--- src/rtl/mul_share_arbiter.sv ---
// Round-robin front end that time-shares one pipelined signed multiplier between NREQ requesters.
// Requester IDs ride a tag pipeline so that each product comes back to its owner at a fixed latency.
module mul_share_arbiter #(
    parameter int unsigned NREQ      = 4,
    parameter int unsigned INPUTSIZE = 4,
    parameter int unsigned LATENCY   = 4,
    localparam int unsigned IDW      = $clog2(NREQ)
) (
    input  logic                      clk,
    input  logic                      rst_n,
    input  logic                      en,
    input  logic [NREQ-1:0]           req_valid,
    input  logic [NREQ*INPUTSIZE-1:0] req_a,
    input  logic [NREQ*INPUTSIZE-1:0] req_b,
    output logic [NREQ-1:0]           req_ready,
    output logic [INPUTSIZE-1:0]      mul_a,
    output logic [INPUTSIZE-1:0]      mul_b,
    input  logic [2*INPUTSIZE-1:0]    mul_res,
    output logic [NREQ-1:0]           rsp_valid,
    output logic [2*INPUTSIZE-1:0]    rsp_data,
    output logic [IDW-1:0]            rsp_id,
    output logic                      busy
);

    logic [IDW-1:0]         ptr_q;
    logic [IDW-1:0]         cand;
    logic [IDW-1:0]         grant_id;
    logic                   grant_found;
    logic                   accept;
    logic [NREQ-1:0]        grant;

    logic [INPUTSIZE-1:0]   mul_a_q;
    logic [INPUTSIZE-1:0]   mul_b_q;
    // One stage beyond LATENCY: the operand register sits in front of the multiplier's own stages.
    logic [LATENCY:0]       tag_vld_q;
    logic [IDW-1:0]         tag_id_q [LATENCY+1];

    logic [NREQ-1:0]        rsp_valid_q;
    logic [2*INPUTSIZE-1:0] rsp_data_q;
    logic [IDW-1:0]         rsp_id_q;

    // Search from ptr+1 upward, wrapping, so the last winner has lowest priority.
    always_comb begin
        grant_found = 1'b0;
        grant_id    = '0;
        cand        = '0;
        for (int unsigned off = 1; off <= NREQ; off++) begin
            cand = IDW'((32'(ptr_q) + off) % NREQ);
            if (!grant_found && req_valid[cand]) begin
                grant_found = 1'b1;
                grant_id    = cand;
            end
        end
    end

    assign accept = en & rst_n & grant_found;

    always_comb begin
        grant = '0;
        if (accept) begin
            grant[grant_id] = 1'b1;
        end
    end

    always_ff @(posedge clk or negedge rst_n) begin
        if (!rst_n) begin
            ptr_q       <= IDW'(NREQ - 1);
            mul_a_q     <= '0;
            mul_b_q     <= '0;
            tag_vld_q   <= '0;
            for (int unsigned k = 0; k <= LATENCY; k++) begin
                tag_id_q[k] <= '0;
            end
            rsp_valid_q <= '0;
            rsp_data_q  <= '0;
            rsp_id_q    <= '0;
        end else begin
            if (accept) begin
                mul_a_q <= req_a[grant_id*INPUTSIZE +: INPUTSIZE];
                mul_b_q <= req_b[grant_id*INPUTSIZE +: INPUTSIZE];
                ptr_q   <= grant_id;
            end else begin
                mul_a_q <= '0;
                mul_b_q <= '0;
            end

            tag_vld_q[0] <= accept;
            tag_id_q[0]  <= grant_id;
            for (int unsigned k = 1; k <= LATENCY; k++) begin
                tag_vld_q[k] <= tag_vld_q[k-1];
                tag_id_q[k]  <= tag_id_q[k-1];
            end

            // mul_res is only meaningful when the aligned tag is valid; otherwise hold.
            if (tag_vld_q[LATENCY]) begin
                rsp_valid_q <= NREQ'(1) << tag_id_q[LATENCY];
                rsp_data_q  <= mul_res;
                rsp_id_q    <= tag_id_q[LATENCY];
            end else begin
                rsp_valid_q <= '0;
            end
        end
    end

    assign req_ready = grant;
    assign mul_a     = mul_a_q;
    assign mul_b     = mul_b_q;
    assign rsp_valid = rsp_valid_q;
    assign rsp_data  = rsp_data_q;
    assign rsp_id    = rsp_id_q;
    assign busy      = (|tag_vld_q) | (|rsp_valid_q);

endmodule
--- config.mk ---
export PLATFORM = ihp-sg13g2
export DESIGN_NAME = mul_share_arbiter
export DESIGN_NICKNAME = d
export VERILOG_FILES = /design/src/rtl/mul_share_arbiter.sv
export SDC_FILE = /design/constraint.sdc
export NUM_CORES = 1
export LEC_CHECK = 0
export BUFFER_PORTS_ARGS = -buffer_cell sg13g2_buf_2
export CORE_AREA = 24 24 127 130
export DETAILED_ROUTE_END_ITERATION = 12
export DIE_AREA = 0 0 151 154
export PLACE_DENSITY = 0.62
export SYNTH_ARGS = -nofsm -noshare
export SYNTH_HDL_FRONTEND = slang
export SYNTH_SLANG_ARGS = --single-unit
--- constraint.sdc ---
create_clock -name clk -period 1.44 [get_ports clk]
set_clock_uncertainty 0.2 [all_clocks]
set_input_delay 0.144 -clock clk [delete_from_list [all_inputs] [get_ports clk]]
set_output_delay 0.144 -clock clk [all_outputs]
set_load 0.02 [all_outputs]
Word-level counts from Yosys, hierarchy flattened
Index checks and enable logic that the tools add are counted.
{"block": "op_classes", "n_mux": 22, "shifts": 3, "order_cmp": 6, "n_addsub": 4, "bitwise": 3, "reduce_logical": 9}
{"op": "$shiftx A16 B5 Y4", "count": 2}
{"op": "$mux W4", "count": 4}
{"op": "$lt A2 B3 Y1 const B", "count": 5}
{"op": "$mux W1", "count": 9}
{"op": "$bmux W1 S2", "count": 4}
{"op": "$mux W2", "count": 4}
{"op": "$reduce_or A5 Y1", "count": 1}
{"op": "$add A2 B1 Y2 const B", "count": 2}
{"op": "$add A2 B2 Y2 const B", "count": 2}
{"op": "$logic_and A1 B1 Y1", "count": 4}
{"op": "$reduce_or A4 Y1", "count": 1}
{"op": "$shl A1 B2 Y4 const A", "count": 1}
{"op": "$logic_not A1 Y1", "count": 3}
{"op": "$and A1 B1 Y1", "count": 2}
{"op": "$demux W1 S2", "count": 1}
{"op": "$ge A2 B1 Y1 const B", "count": 1}
{"op": "$or A1 B1 Y1", "count": 1}
{"block": "totals", "word_cells": 59, "register_bits": 39}

Longest topological paths before layout
Gate-level depths: netlist of the first run.
{"block": "depth", "word_depth": 18, "ltp_mapped": 7, "mapped_depth_nobuf": 6}

Worst setup path before layout of the first run
OpenSTA, ideal clock, no wires.
{"block": "synth_path", "kind": "register -> output", "from": "register ptr_q[1]", "to": "output req_ready[0]", "slack_ps": 158, "arrival_time_ps": 938, "path_stages_with_launch": 7, "cell_sequence": "dfrbpq_1 -> mux2_1 -> a22oi_1 -> o21ai_1 -> buf_4 -> buf_8 -> nor3_1"}
{"block": "synth_between", "elab_chain_cells": 18, "elab_cells_between_ends": 33, "cone_classes": "4 x add/sub; 2 x order compare; 19 x mux; 1 x bitwise; 7 x reduce/logical"}
{"item": "start: declaration", "line": "25", "source": "logic [IDW-1:0] ptr_q;"}
{"item": "start signal: assignment", "line": "67", "source": "ptr_q <= IDW'(NREQ - 1);"}
{"item": "start signal: assignment", "line": "81", "source": "ptr_q <= grant_id;"}
{"item": "$add A2 B1 Y2", "line": "48", "source": "cand = IDW'((32'(ptr_q) + off) % NREQ);"}
{"item": "$bmux W1 S2", "line": "49", "source": "if (!grant_found && req_valid[cand]) begin"}
{"item": "$mux W1 (not written as such)", "line": "49"}
{"item": "$mux W1", "line": "49"}
{"item": "$logic_not A1 Y1", "line": "49"}
{"item": "$logic_and A1 B1 Y1", "line": "49"}
{"item": "$mux W1", "line": "49"}
{"item": "$logic_not A1 Y1", "line": "49"}
{"item": "(+3 left out)"}
{"item": "$logic_and A1 B1 Y1", "line": "49"}
{"item": "$mux W2 (*)", "line": "49"}
{"item": "named net grant_id[0]", "line": "27", "source": "logic [IDW-1:0] grant_id;"}
{"item": "$lt A2 B3 Y1 (not written as such) / $ge A2 B1 Y1 (equally long branches)", "line": "61", "source": "grant[grant_id] = 1'b1;"}
{"item": "$logic_and A1 B1 Y1 (not written as such)", "line": "61"}
{"item": "$mux W1 (not written as such)", "line": "61"}
{"item": "$demux W1 S2 (*)", "line": "61"}
{"item": "$mux W4 (*)", "line": "60", "source": "if (accept) begin"}
{"item": "end: declaration", "line": "15", "source": "output logic [NREQ-1:0] req_ready,"}
The timed path passes the listed nets; every way through them passes the cells marked *. The select of a mux whose other input is x is not followed.

Final worst setup path of the first run
{"block": "layout_path", "from": "register ptr_q[1]", "to": "output req_ready[2]"}
{"block": "layout_between", "elab_chain_cells": 18, "elab_cells_between_ends": 33, "cone_classes": "4 x add/sub; 2 x order compare; 19 x mux; 1 x bitwise; 7 x reduce/logical"}
{"item": "$add A2 B1 Y2", "line": "48"}
{"item": "$bmux W1 S2", "line": "49"}
{"item": "$mux W1 (not written as such)", "line": "49"}
{"item": "$mux W1", "line": "49"}
{"item": "$logic_not A1 Y1", "line": "49"}
{"item": "$logic_and A1 B1 Y1", "line": "49"}
{"item": "$mux W1", "line": "49"}
{"item": "$logic_not A1 Y1", "line": "49"}
{"item": "(+2 left out)"}
{"item": "$logic_not A1 Y1", "line": "49"}
{"item": "$logic_and A1 B1 Y1", "line": "49"}
{"item": "$mux W2", "line": "49"}
{"item": "$lt A2 B3 Y1 (not written as such) / $ge A2 B1 Y1 (equally long branches)", "line": "61"}
{"item": "$logic_and A1 B1 Y1 (not written as such)", "line": "61"}
{"item": "$mux W1 (not written as such)", "line": "61"}
{"item": "$demux W1 S2", "line": "61"}
{"item": "$mux W4 (*)", "line": "60"}
Every way passes the cells marked *; elsewhere a longest branch is shown, timed or not. The select of a mux whose other input is x is not followed.

==> results.cfg, run 1 <==
[synthesis]
synth-seq-cells = 39
syn_nets = 156
ys_seq_area_share_pct = 66.1
yosys_warnings = 1
ys.flop_type = dfrbpq_1
syn_inst = 109
yosysUniqueCellTypes = 25
syn_area_sq_um = 2890
avgSynthCellArea_sq_um = 26.5

[sta]
fin_ws_ns = 0.00902
rsz0062_at_grt = true
holdWs_ns = -0.00122
tightest_slew_ns = 0.267
slew_headroom_pct = 89.3
timing_hold_violations_final = 1
drv_fanout = 0
post-route-period-util_pct = 99.4
setup-tns-final_ns = 0
slew_violations = 0
min_period_ns = 1.43
max_clock_freq_mhz = 699
finalSetupViolations = 0

[global_route]
antenna_found_initial = 0
gr-usage-all-layers_pct = 3.99
grt_busiest_layer = Metal3
grt_remaining_overflow = 0
metal2_usage_pct = 7.44
grt_pass1_wl_um = 9660
grt_util_metal3_pct = 8.34
grt_util_metal4_pct = 0
grt_max_degree = 9
grt_pass1_vias = 1412

[layout]
layout-drive-gt1-share_pct = 42.7
diodes = 0
fill_cells = 656
area_growth_pct = 38.4
fin_nets = 268
final_core_util_pct = 38.1

[floorplan]
core_area_sq_um = 10500
io_pins = 74
tap_cells = 0
die-area_sq_um = 23300
rows = 27
initial_core_util_pct = 27.6
fp.dieH_um = 154
dieWidth_um = 151

[worst_setup_path]
cp_num_buf_inv = 2
r2r_slack_ns = 0.11
crit_slowest_cell = dfrbpq_2
rr_worst_depth = 8
timing.rr.end = mul_a[3]$_DFF_PN0_
critPathMaxFanout = 5
critPathKind = reg2out
r2r-start = ptr_q[1]$_DFFE_PN1P_
cp.arrival_ns = 1.09
slowest_delay_ns = 0.20
required_ns = 1.10
start_kind = flip-flop
end_kind = output port
crit_start = ptr_q[1]$_DFFE_PN1P_
crit_chain = mux2_1, a22oi_1, o21ai_1, buf_4, nor3_2, buf_2
cp_top_family = buffers and inverters

[drt]
drt.antenna.violating_nets = 0
routed_wl_um = 6430
drt_pass1_iterations = 4
first_iter_violations = 19
drc_errors = 0
routed_via_density = 5.36
vias = 1179
wire_per_inst_um = 29.2

[power]
power_mw = 2.64
p_per_area_nw_per_um2 = 661
vdd_drop_max_mv = 9.46
cellLeakagePower_nw = 431

[cts]
cts_tree = built
cts_sinks = 39
htreeDepth = 3
clk_pin_slew_ns = 0.04
clk_path_buf_depth = 2
cts_buffers = 9
cts-root-buf = buf_4
clk_latency_ns = 0.22

[run_status]
status = finished with violations
violations = negative hold slack

[placed_design]
hpwl_um = 5040
gp_congestion = 0.592
place.port_buffers = 73
dp_slack_ns = 0.104

[min_path]
worstHoldEndpoint = tag_id_q[0]$_DFF_PN0_
hold_class = reg2reg
hold_start = tag_id_q[2]$_DFF_PN0_
worstHoldPathCells = 0

[job]
cap_violations = 0
## metrics by stage
step           instances  instance area [sq um]
2_1_floorplan        109                   2890
3_3_place_gp         193                   3600
3_5_place_dp         193                   3600
4_1_cts              220                   3980
5_1_grt              220                   4000
6_report             220                   4000
## per-layer routing
layer   vias to the layer above  wire length [um]
Metal1                      649                 -
Metal2                      522              2750
Metal3                        8              3670
Metal4                        0                12
Metal5                        -                 0
## Yosys cell counts (2+ instances only)
| cell | number | area share, % |
|---|---|---|
| nand3_1 | 3 | 0.94 |
| buf_8 | 2 | 1.6 |
| nand2b_1 | 2 | 0.63 |
| mux2_1 | 10 | 6.3 |
| nor3_1 | 5 | 1.6 |
| and2_1 | 9 | 2.8 |
| a21oi_1 | 3 | 0.94 |
| mux4_1 | 8 | 11 |
| dfrbpq_1 | 39 | 66 |
| nand2_1 | 3 | 0.75 |
| nor2_1 | 5 | 1.3 |
| inv_1 | 5 | 0.94 |
| o21ai_1 | 3 | 0.94 |
## worst max-delay path by stage
stage                                    end  slack, ns  cells after the start
after global routing            req_ready[2]      -0.07                      6
final                           req_ready[2]      0.009                      6
after CTS                       req_ready[1]      0.002                      7
after detailed placement  mul_a[3]$_DFF_PN0_       0.10                      6
after floorplan                 req_ready[0]       0.16                      6
after global placement    mul_a[3]$_DFF_PN0_       0.13                      6
## area by class of cell
cell class	count	area (sq um)	share of cell area (%)
multi-input cells	59	880	22.0
flip-flops and latches	39	1910	47.9
repair buffers	106	1030	25.9
clock inverters	1	5.44	0.136
inverters	6	34.5	0.862
clock buffers	9	131	3.27
## layout by cell type (no fill, tap or decap), types with 5 or more instances in the layout
master,count
buf_2,77
dfrbpq_1,37
buf_1,15
dlygate4sd3_1,13
mux2_1,10
buf_4,10
and2_1,9
mux4_1,8
inv_1,6
nor2_1,5
## worst register-to-register path: cells and delay by family (launching register included)
| family | cells | stage delay (ns) |
|---|---|---|
| compound gates | 2 | 0.14 |
| buf+inv | 4 | 0.37 |
| flops | 1 | 0.20 |
| mux | 1 | 0.23 |
| simple gates | 1 | 0.07 |
## power by group
| group | switching, mW | internal (mW) |
|---|---|---|
| Clock | 0.223 | 0.231 |
| Combinational | 0.207 | 0.292 |
| Sequential | 0.0413 | 1.65 |
| Total | 0.471 | 2.17 |
## logic make-up (layout without fill, tap and decap cells)
logic type	Yosys count	after routing	share of synthesized area, %
DFF	39	39	66.1
buffers and inverters	11	122	3.89
muxes	18	18	16.8
AOI/OAI and AO/OA	7	7	2.26
and+or+nand+nor	34	34	10.9
## state kept, by name (all words and copies together), names as in the netlist
register	cells
tag_id_q	10
rsp_data	8
tag_vld_q	5
mul_a	4
mul_b	4
rsp_valid	4
ptr_q	2
rsp_id	2
## what timing repair did
action | 4_1_cts | 5_1_grt
hold buffers | 13 | 0
pin swaps | 0 | 2
endpoints found under the setup margin | 4 | 9
hold endpoints to repair | 13 | 0
gates resized for setup | 2 | 6
setup buffers | 5 | 0
Note: power is estimated with default switching activity, not from simulation.
==> run 2, diff against run 1 <==
--- a/config.mk
+++ b/config.mk
@@ -9,7 +9,6 @@
 export CORE_AREA = 24 24 127 130
 export DETAILED_ROUTE_END_ITERATION = 12
 export DIE_AREA = 0 0 151 154
-export PLACE_DENSITY = 0.62
 export SYNTH_ARGS = -nofsm -noshare
 export SYNTH_HDL_FRONTEND = slang
 export SYNTH_SLANG_ARGS = --single-unit
==> run 2 against run 1 <==
Compared with the run above:
- the flow still finishes with violations (negative hold slack)
- worst setup slack improved by 0.015 ns
- via count fell by 1.2%
- die area did not move
- critical endpoint is now req_ready[0]
- largest power group unchanged
==> results.cfg, run 2 (synthesis gave the netlist of run 1 again) <==
[cts]
clk_latency_ns = 0.22
cts_sinks = 39
cts-root-buf = buf_4
htreeDepth = 3
clk_path_buf_depth = 2
clk_pin_slew_ns = 0.04
cts_buffers = 9
cts_tree = built

[worst_setup_path]
required_ns = 1.10
cp.arrival_ns = 1.07
start_kind = flip-flop
crit_chain = mux2_1, a22oi_1, o21ai_1, buf_4, nor3_2, buf_2
r2r_slack_ns = 0.03
critPathMaxFanout = 6
crit_slowest_cell = dfrbpq_2
cp_num_buf_inv = 2
end_kind = output port
critPathKind = reg2out
slowest_delay_ns = 0.21
cp_top_family = buffers and inverters

[sta]
max_clock_freq_mhz = 706
drv_fanout = 0
holdWs_ns = -0.00232
min_period_ns = 1.42
tightest_slew_ns = 0.276
setup-tns-final_ns = 0
post-route-period-util_pct = 98.4
slew_headroom_pct = 89.0
timing_hold_violations_final = 1
rsz0062_at_grt = true
finalSetupViolations = 0
slew_violations = 0

[floorplan]
dieWidth_um = 151
io_pins = 74
core_area_sq_um = 10500
fp.dieH_um = 154
rows = 27
tap_cells = 0
initial_core_util_pct = 27.6
die-area_sq_um = 23300

[global_route]
grt_pass1_wl_um = 9650
grt_busiest_layer = Metal3
metal2_usage_pct = 7.85
grt_util_metal3_pct = 8.03
grt_pass1_vias = 1374
grt_util_metal4_pct = 0
antenna_found_initial = 0
grt_max_degree = 9
grt_remaining_overflow = 0
gr-usage-all-layers_pct = 3.99

[drt]
vias = 1165
drt_pass1_iterations = 4
wire_per_inst_um = 29.1
drt.antenna.violating_nets = 0
first_iter_violations = 48
drc_errors = 0
routed_via_density = 5.22
routed_wl_um = 6490

[layout]
largest_reg_flops = 10
final_common_cell = buf_2
fin_nets = 271
area_growth_pct = 40.8
final_cell_mix = buf_2 (73), dfrbpq_1 (37), buf_1 (18)
design_area_sq_um = 4070
top_register = tag_id_q
diodes = 0
layout-drive-gt1-share_pct = 42.2

[power]
cellLeakagePower_nw = 430
p_per_area_nw_per_um2 = 655
vdd_drop_max_mv = 2.81
power_mw = 2.66

[placed_design]
place.port_buffers = 73
hpwl_um = 5210
gp_congestion = 0.616
dpl_cell_area_sq_um = 3560

[run_status]
status = finished with violations
violations = negative hold slack

[job]
cap_violations = 0

[min_path]
hold_class = reg2reg
run 2: cell types whose count changed in the layout (fill, tap and decap cells not counted):
| cell | previous run | this run |
|---|---|---|
| buf_8 | 0 | 2 |
| buf_4 | 10 | 11 |
| buf_1 | 15 | 18 |
| buf_2 | 77 | 73 |
| a21oi_2 | 0 | 1 |
| dlygate4sd3_1 | 13 | 14 |
| a21oi_1 | 3 | 2 |
run 2: power breakdown:
group | total, mW | switching, mW | internal, mW
logic | 0.517 | 0.212 | 0.304
clock network | 0.455 | 0.224 | 0.231
registers | 1.69 | 0.0420 | 1.65
total | 2.66 | 0.478 | 2.19
run 2: timing repair:
item / in CTS / in global routing
gates resized for setup: 4 / 6
setup buffers: 6 / 4
setup endpoints to repair: 4 / 8
hold endpoints to repair: 14 / 1
hold buffers: 13 / 1
pin swaps: 2 / 4
run 2: path summary, 6_finish.rpt:
kind	depth (start not counted)	to	startpoint
max	6	req_ready[0]	ptr_q[1]$_DFFE_PN1P_
min	0	tag_id_q[2]$_DFF_PN0_	tag_id_q[4]$_DFF_PN0_
max reg2reg	7	mul_a[2]$_DFF_PN0_	ptr_q[1]$_DFFE_PN1P_
min reg2reg	0	tag_id_q[2]$_DFF_PN0_	tag_id_q[4]$_DFF_PN0_
max in group asynchronous	3	rsp_valid[2]$_DFF_PN0_	rst_n
min in group asynchronous	2	tag_id_q[9]$_DFF_PN0_	rst_n
run 2: layer usage:
metal	share of wire [%]	routed length, um
Metal5	0	0
Metal2	45	2900
Metal3	55	3580
Metal4	0.20	13
run 2: worst reg2reg max path, stage by stage (launching register included):
cell and delay [ns]:
dfrbpq_2 0.21, nand2b_1 0.08, a21oi_2 0.06, o21ai_1 0.13, buf_4 0.14, buf_2 0.15
mux4_1 0.25, and2_1 0.08
run 2: area by class of cell:
type | instances | area [sq um]
inverters | 6 | 34.5
clock inverters | 1 | 5.44
fillers | 642 | 6420
repair buffers | 109 | 1100
clock buffers | 9 | 131
flip-flops and latches | 39 | 1910
multi-input cells | 59 | 885
run 2: stage by stage:
step                      utilization, %  setup WS [ns]  instances
after global placement              34.0          0.131        189
after CTS                           37.9        0.00428        218
after detailed placement            34.0         0.0868        189
final                               38.8         0.0235        223
after floorplan                        -          0.158        109
after global routing                38.8        -0.0771        223
==> run 3, diff against run 2 <==
--- a/config.mk
+++ b/config.mk
@@ -5,10 +5,14 @@
 export SDC_FILE = /design/constraint.sdc
 export NUM_CORES = 1
 export LEC_CHECK = 0
+export ABC_CLOCK_PERIOD_IN_PS = 1440
 export BUFFER_PORTS_ARGS = -buffer_cell sg13g2_buf_2
+export CELL_PAD_IN_SITES_DETAIL_PLACEMENT = 0
+export CELL_PAD_IN_SITES_GLOBAL_PLACEMENT = 1
 export CORE_AREA = 24 24 127 130
 export DETAILED_ROUTE_END_ITERATION = 12
 export DIE_AREA = 0 0 151 154
+export PLACE_DENSITY_LB_ADDON = 0.1
 export SYNTH_ARGS = -nofsm -noshare
 export SYNTH_HDL_FRONTEND = slang
 export SYNTH_SLANG_ARGS = --single-unit
==> run 3 against run 2 <==
Compared with the run above:
- the flow finishes with violations (negative hold slack, negative setup slack)
- highest routed layer unchanged
- clock power increased by 2%
- critical endpoint is now req_ready[1]
- worst hold slack improved by 0.0019 ns
- maximum frequency decreased by 6.5%
==> results.cfg, run 3 (synthesis gave the netlist of run 1 again) <==
[run_status]
status = finished with violations
violations = negative hold slack, negative setup slack

[drt]
wire_per_inst_um = 28.8
drt_pass1_iterations = 4
drc_errors = 0
first_iter_violations = 45
routed_via_density = 5.34
drt.antenna.violating_nets = 0
vias = 1197
routed_wl_um = 6450

[cts]
cts_tree = built
clk_pin_slew_ns = 0.04
clk_latency_ns = 0.22
cts_buffers = 9
htreeDepth = 3
cts_sinks = 39
cts-root-buf = buf_4
clk_path_buf_depth = 2

[sta]
max_clock_freq_mhz = 660
post-route-period-util_pct = 105
min_period_ns = 1.52
fin_ws_ns = -0.0754
timing_hold_violations_final = 1
rsz0062_at_grt = true
slew_violations = 0
drv_fanout = 0
slew_headroom_pct = 89.7
holdWs_ns = -0.000378
tightest_slew_ns = 0.259
finalSetupViolations = 3

[power]
vdd_drop_max_mv = 2.24
p_per_area_nw_per_um2 = 654
power_mw = 2.68
cellLeakagePower_nw = 425

[global_route]
gr-usage-all-layers_pct = 3.97
grt_pass1_wl_um = 9650
antenna_found_initial = 0
grt_remaining_overflow = 0
grt_pass1_vias = 1348
grt_max_degree = 9

[floorplan]
io_pins = 74
core_area_sq_um = 10500
dieWidth_um = 151
tap_cells = 0
die-area_sq_um = 23300
fp.dieH_um = 154
rows = 27
initial_core_util_pct = 27.6

[worst_setup_path]
crit_slowest_cell = dfrbpq_2
slowest_delay_ns = 0.21
end_kind = output port
start_kind = flip-flop
required_ns = 1.10
critPathMaxFanout = 6
crit_chain = buf_1, nand3b_1, nand3_1, nand2_2, buf_4, and3_1, buf_8
critPathKind = reg2out
cp.arrival_ns = 1.17

[layout]
final_cell_mix = buf_2 (74), dfrbpq_1 (38), dlygate4sd3_1 (16), buf_1 (16)
multiInputGateArea_sq_um = 880
final_common_cell = buf_2
area_growth_pct = 41.8
fill_cells = 662
layout-drive-gt1-share_pct = 41.5
ff_latch_area_sq_um = 1910
fin_nets = 272
top_register = tag_id_q
largest_reg_flops = 10
diodes = 0

[job]
cap_violations = 0

[placed_design]
gp_congestion = 0.560
hpwl_um = 5240
dp_slack_ns = 0.0403
place.port_buffers = 73

[min_path]
hold_class = reg2reg
run 3: cell types whose count changed in the layout (fill, tap and decap cells not counted):
cell	change
dlygate4sd3_1	+2
buf_8	+1
buf_2	+1
dfrbpq_1	+1
a21oi_2	-1
buf_1	-2
a21oi_1	+1
dfrbpq_2	-1
buf_4	-1
run 3: critical path: cells and delay by family, from the launching register on:
| family | cells | cell delay [ns] |
|---|---|---|
| buffers and inverters | 3 | 0.31 |
| DFF | 1 | 0.21 |
| and+or+nand+nor | 4 | 0.44 |
run 3: power breakdown:
group	switching [mW]	internal (mW)	total, mW
Combinational	0.209	0.318	0.527
Sequential	0.0422	1.65	1.69
Clock	0.230	0.231	0.462
run 3: worst paths after layout:
path                                       start                 endpoint  slack, ns  cells after the start
setup reg to reg            ptr_q[1]$_DFFE_PN1P_       mul_a[0]$_DFF_PN0_       0.02                      8
max in group asynchronous                  rst_n  rsp_data[1]$_DFFE_PN0P_       0.62                      3
hold / removal             tag_id_q[4]$_DFF_PN0_    tag_id_q[2]$_DFF_PN0_    -0.0004                      0
min in group asynchronous                  rst_n    tag_id_q[0]$_DFF_PN0_       0.05                      2
hold reg to reg            tag_id_q[4]$_DFF_PN0_    tag_id_q[2]$_DFF_PN0_    -0.0004                      0
setup / recovery            ptr_q[1]$_DFFE_PN1P_             req_ready[1]      -0.08                      7
run 3: final cells by class:
cell class                      count  share of cell area, %
Sequential cell                    39                   46.7
Timing Repair Buffer              110                   27.7
Multi-Input combinational cell     59                   21.5
Clock buffer                        9                   3.19
Inverter                            6                  0.841
Clock inverter                      1                  0.133
run 3: through the flow:
step	util, %	hold slack [ns]	setup TNS, ns	cells	cell area (sq um)
finish	39.1	-0.000378	-0.120	224	4100
global route	39.1	0.00778	-1.02	224	4100
CTS	39.0	0.000287	-0.174	223	4090
detailed placement	34.2	-0.0141	0	190	3590
global placement	34.2	-0.0149	0	190	3590
floorplan	-	-0.0164	0	109	2890
run 3: layer usage:
layer   vias up  routed length (um)  GRT usage (%)
Metal1      656                   -              -
Metal2      521                3540           10.3
Metal3       20                2840           6.01
Metal4        0                  70              0
Metal5        -                   0              0
run 3: timing repair:
action	in CTS	in global routing
hold buffers	16	0
gates resized for setup	8	1
hold endpoints to repair	16	0
setup endpoints to repair	4	11
setup buffers	7	1
pin swaps	2	2
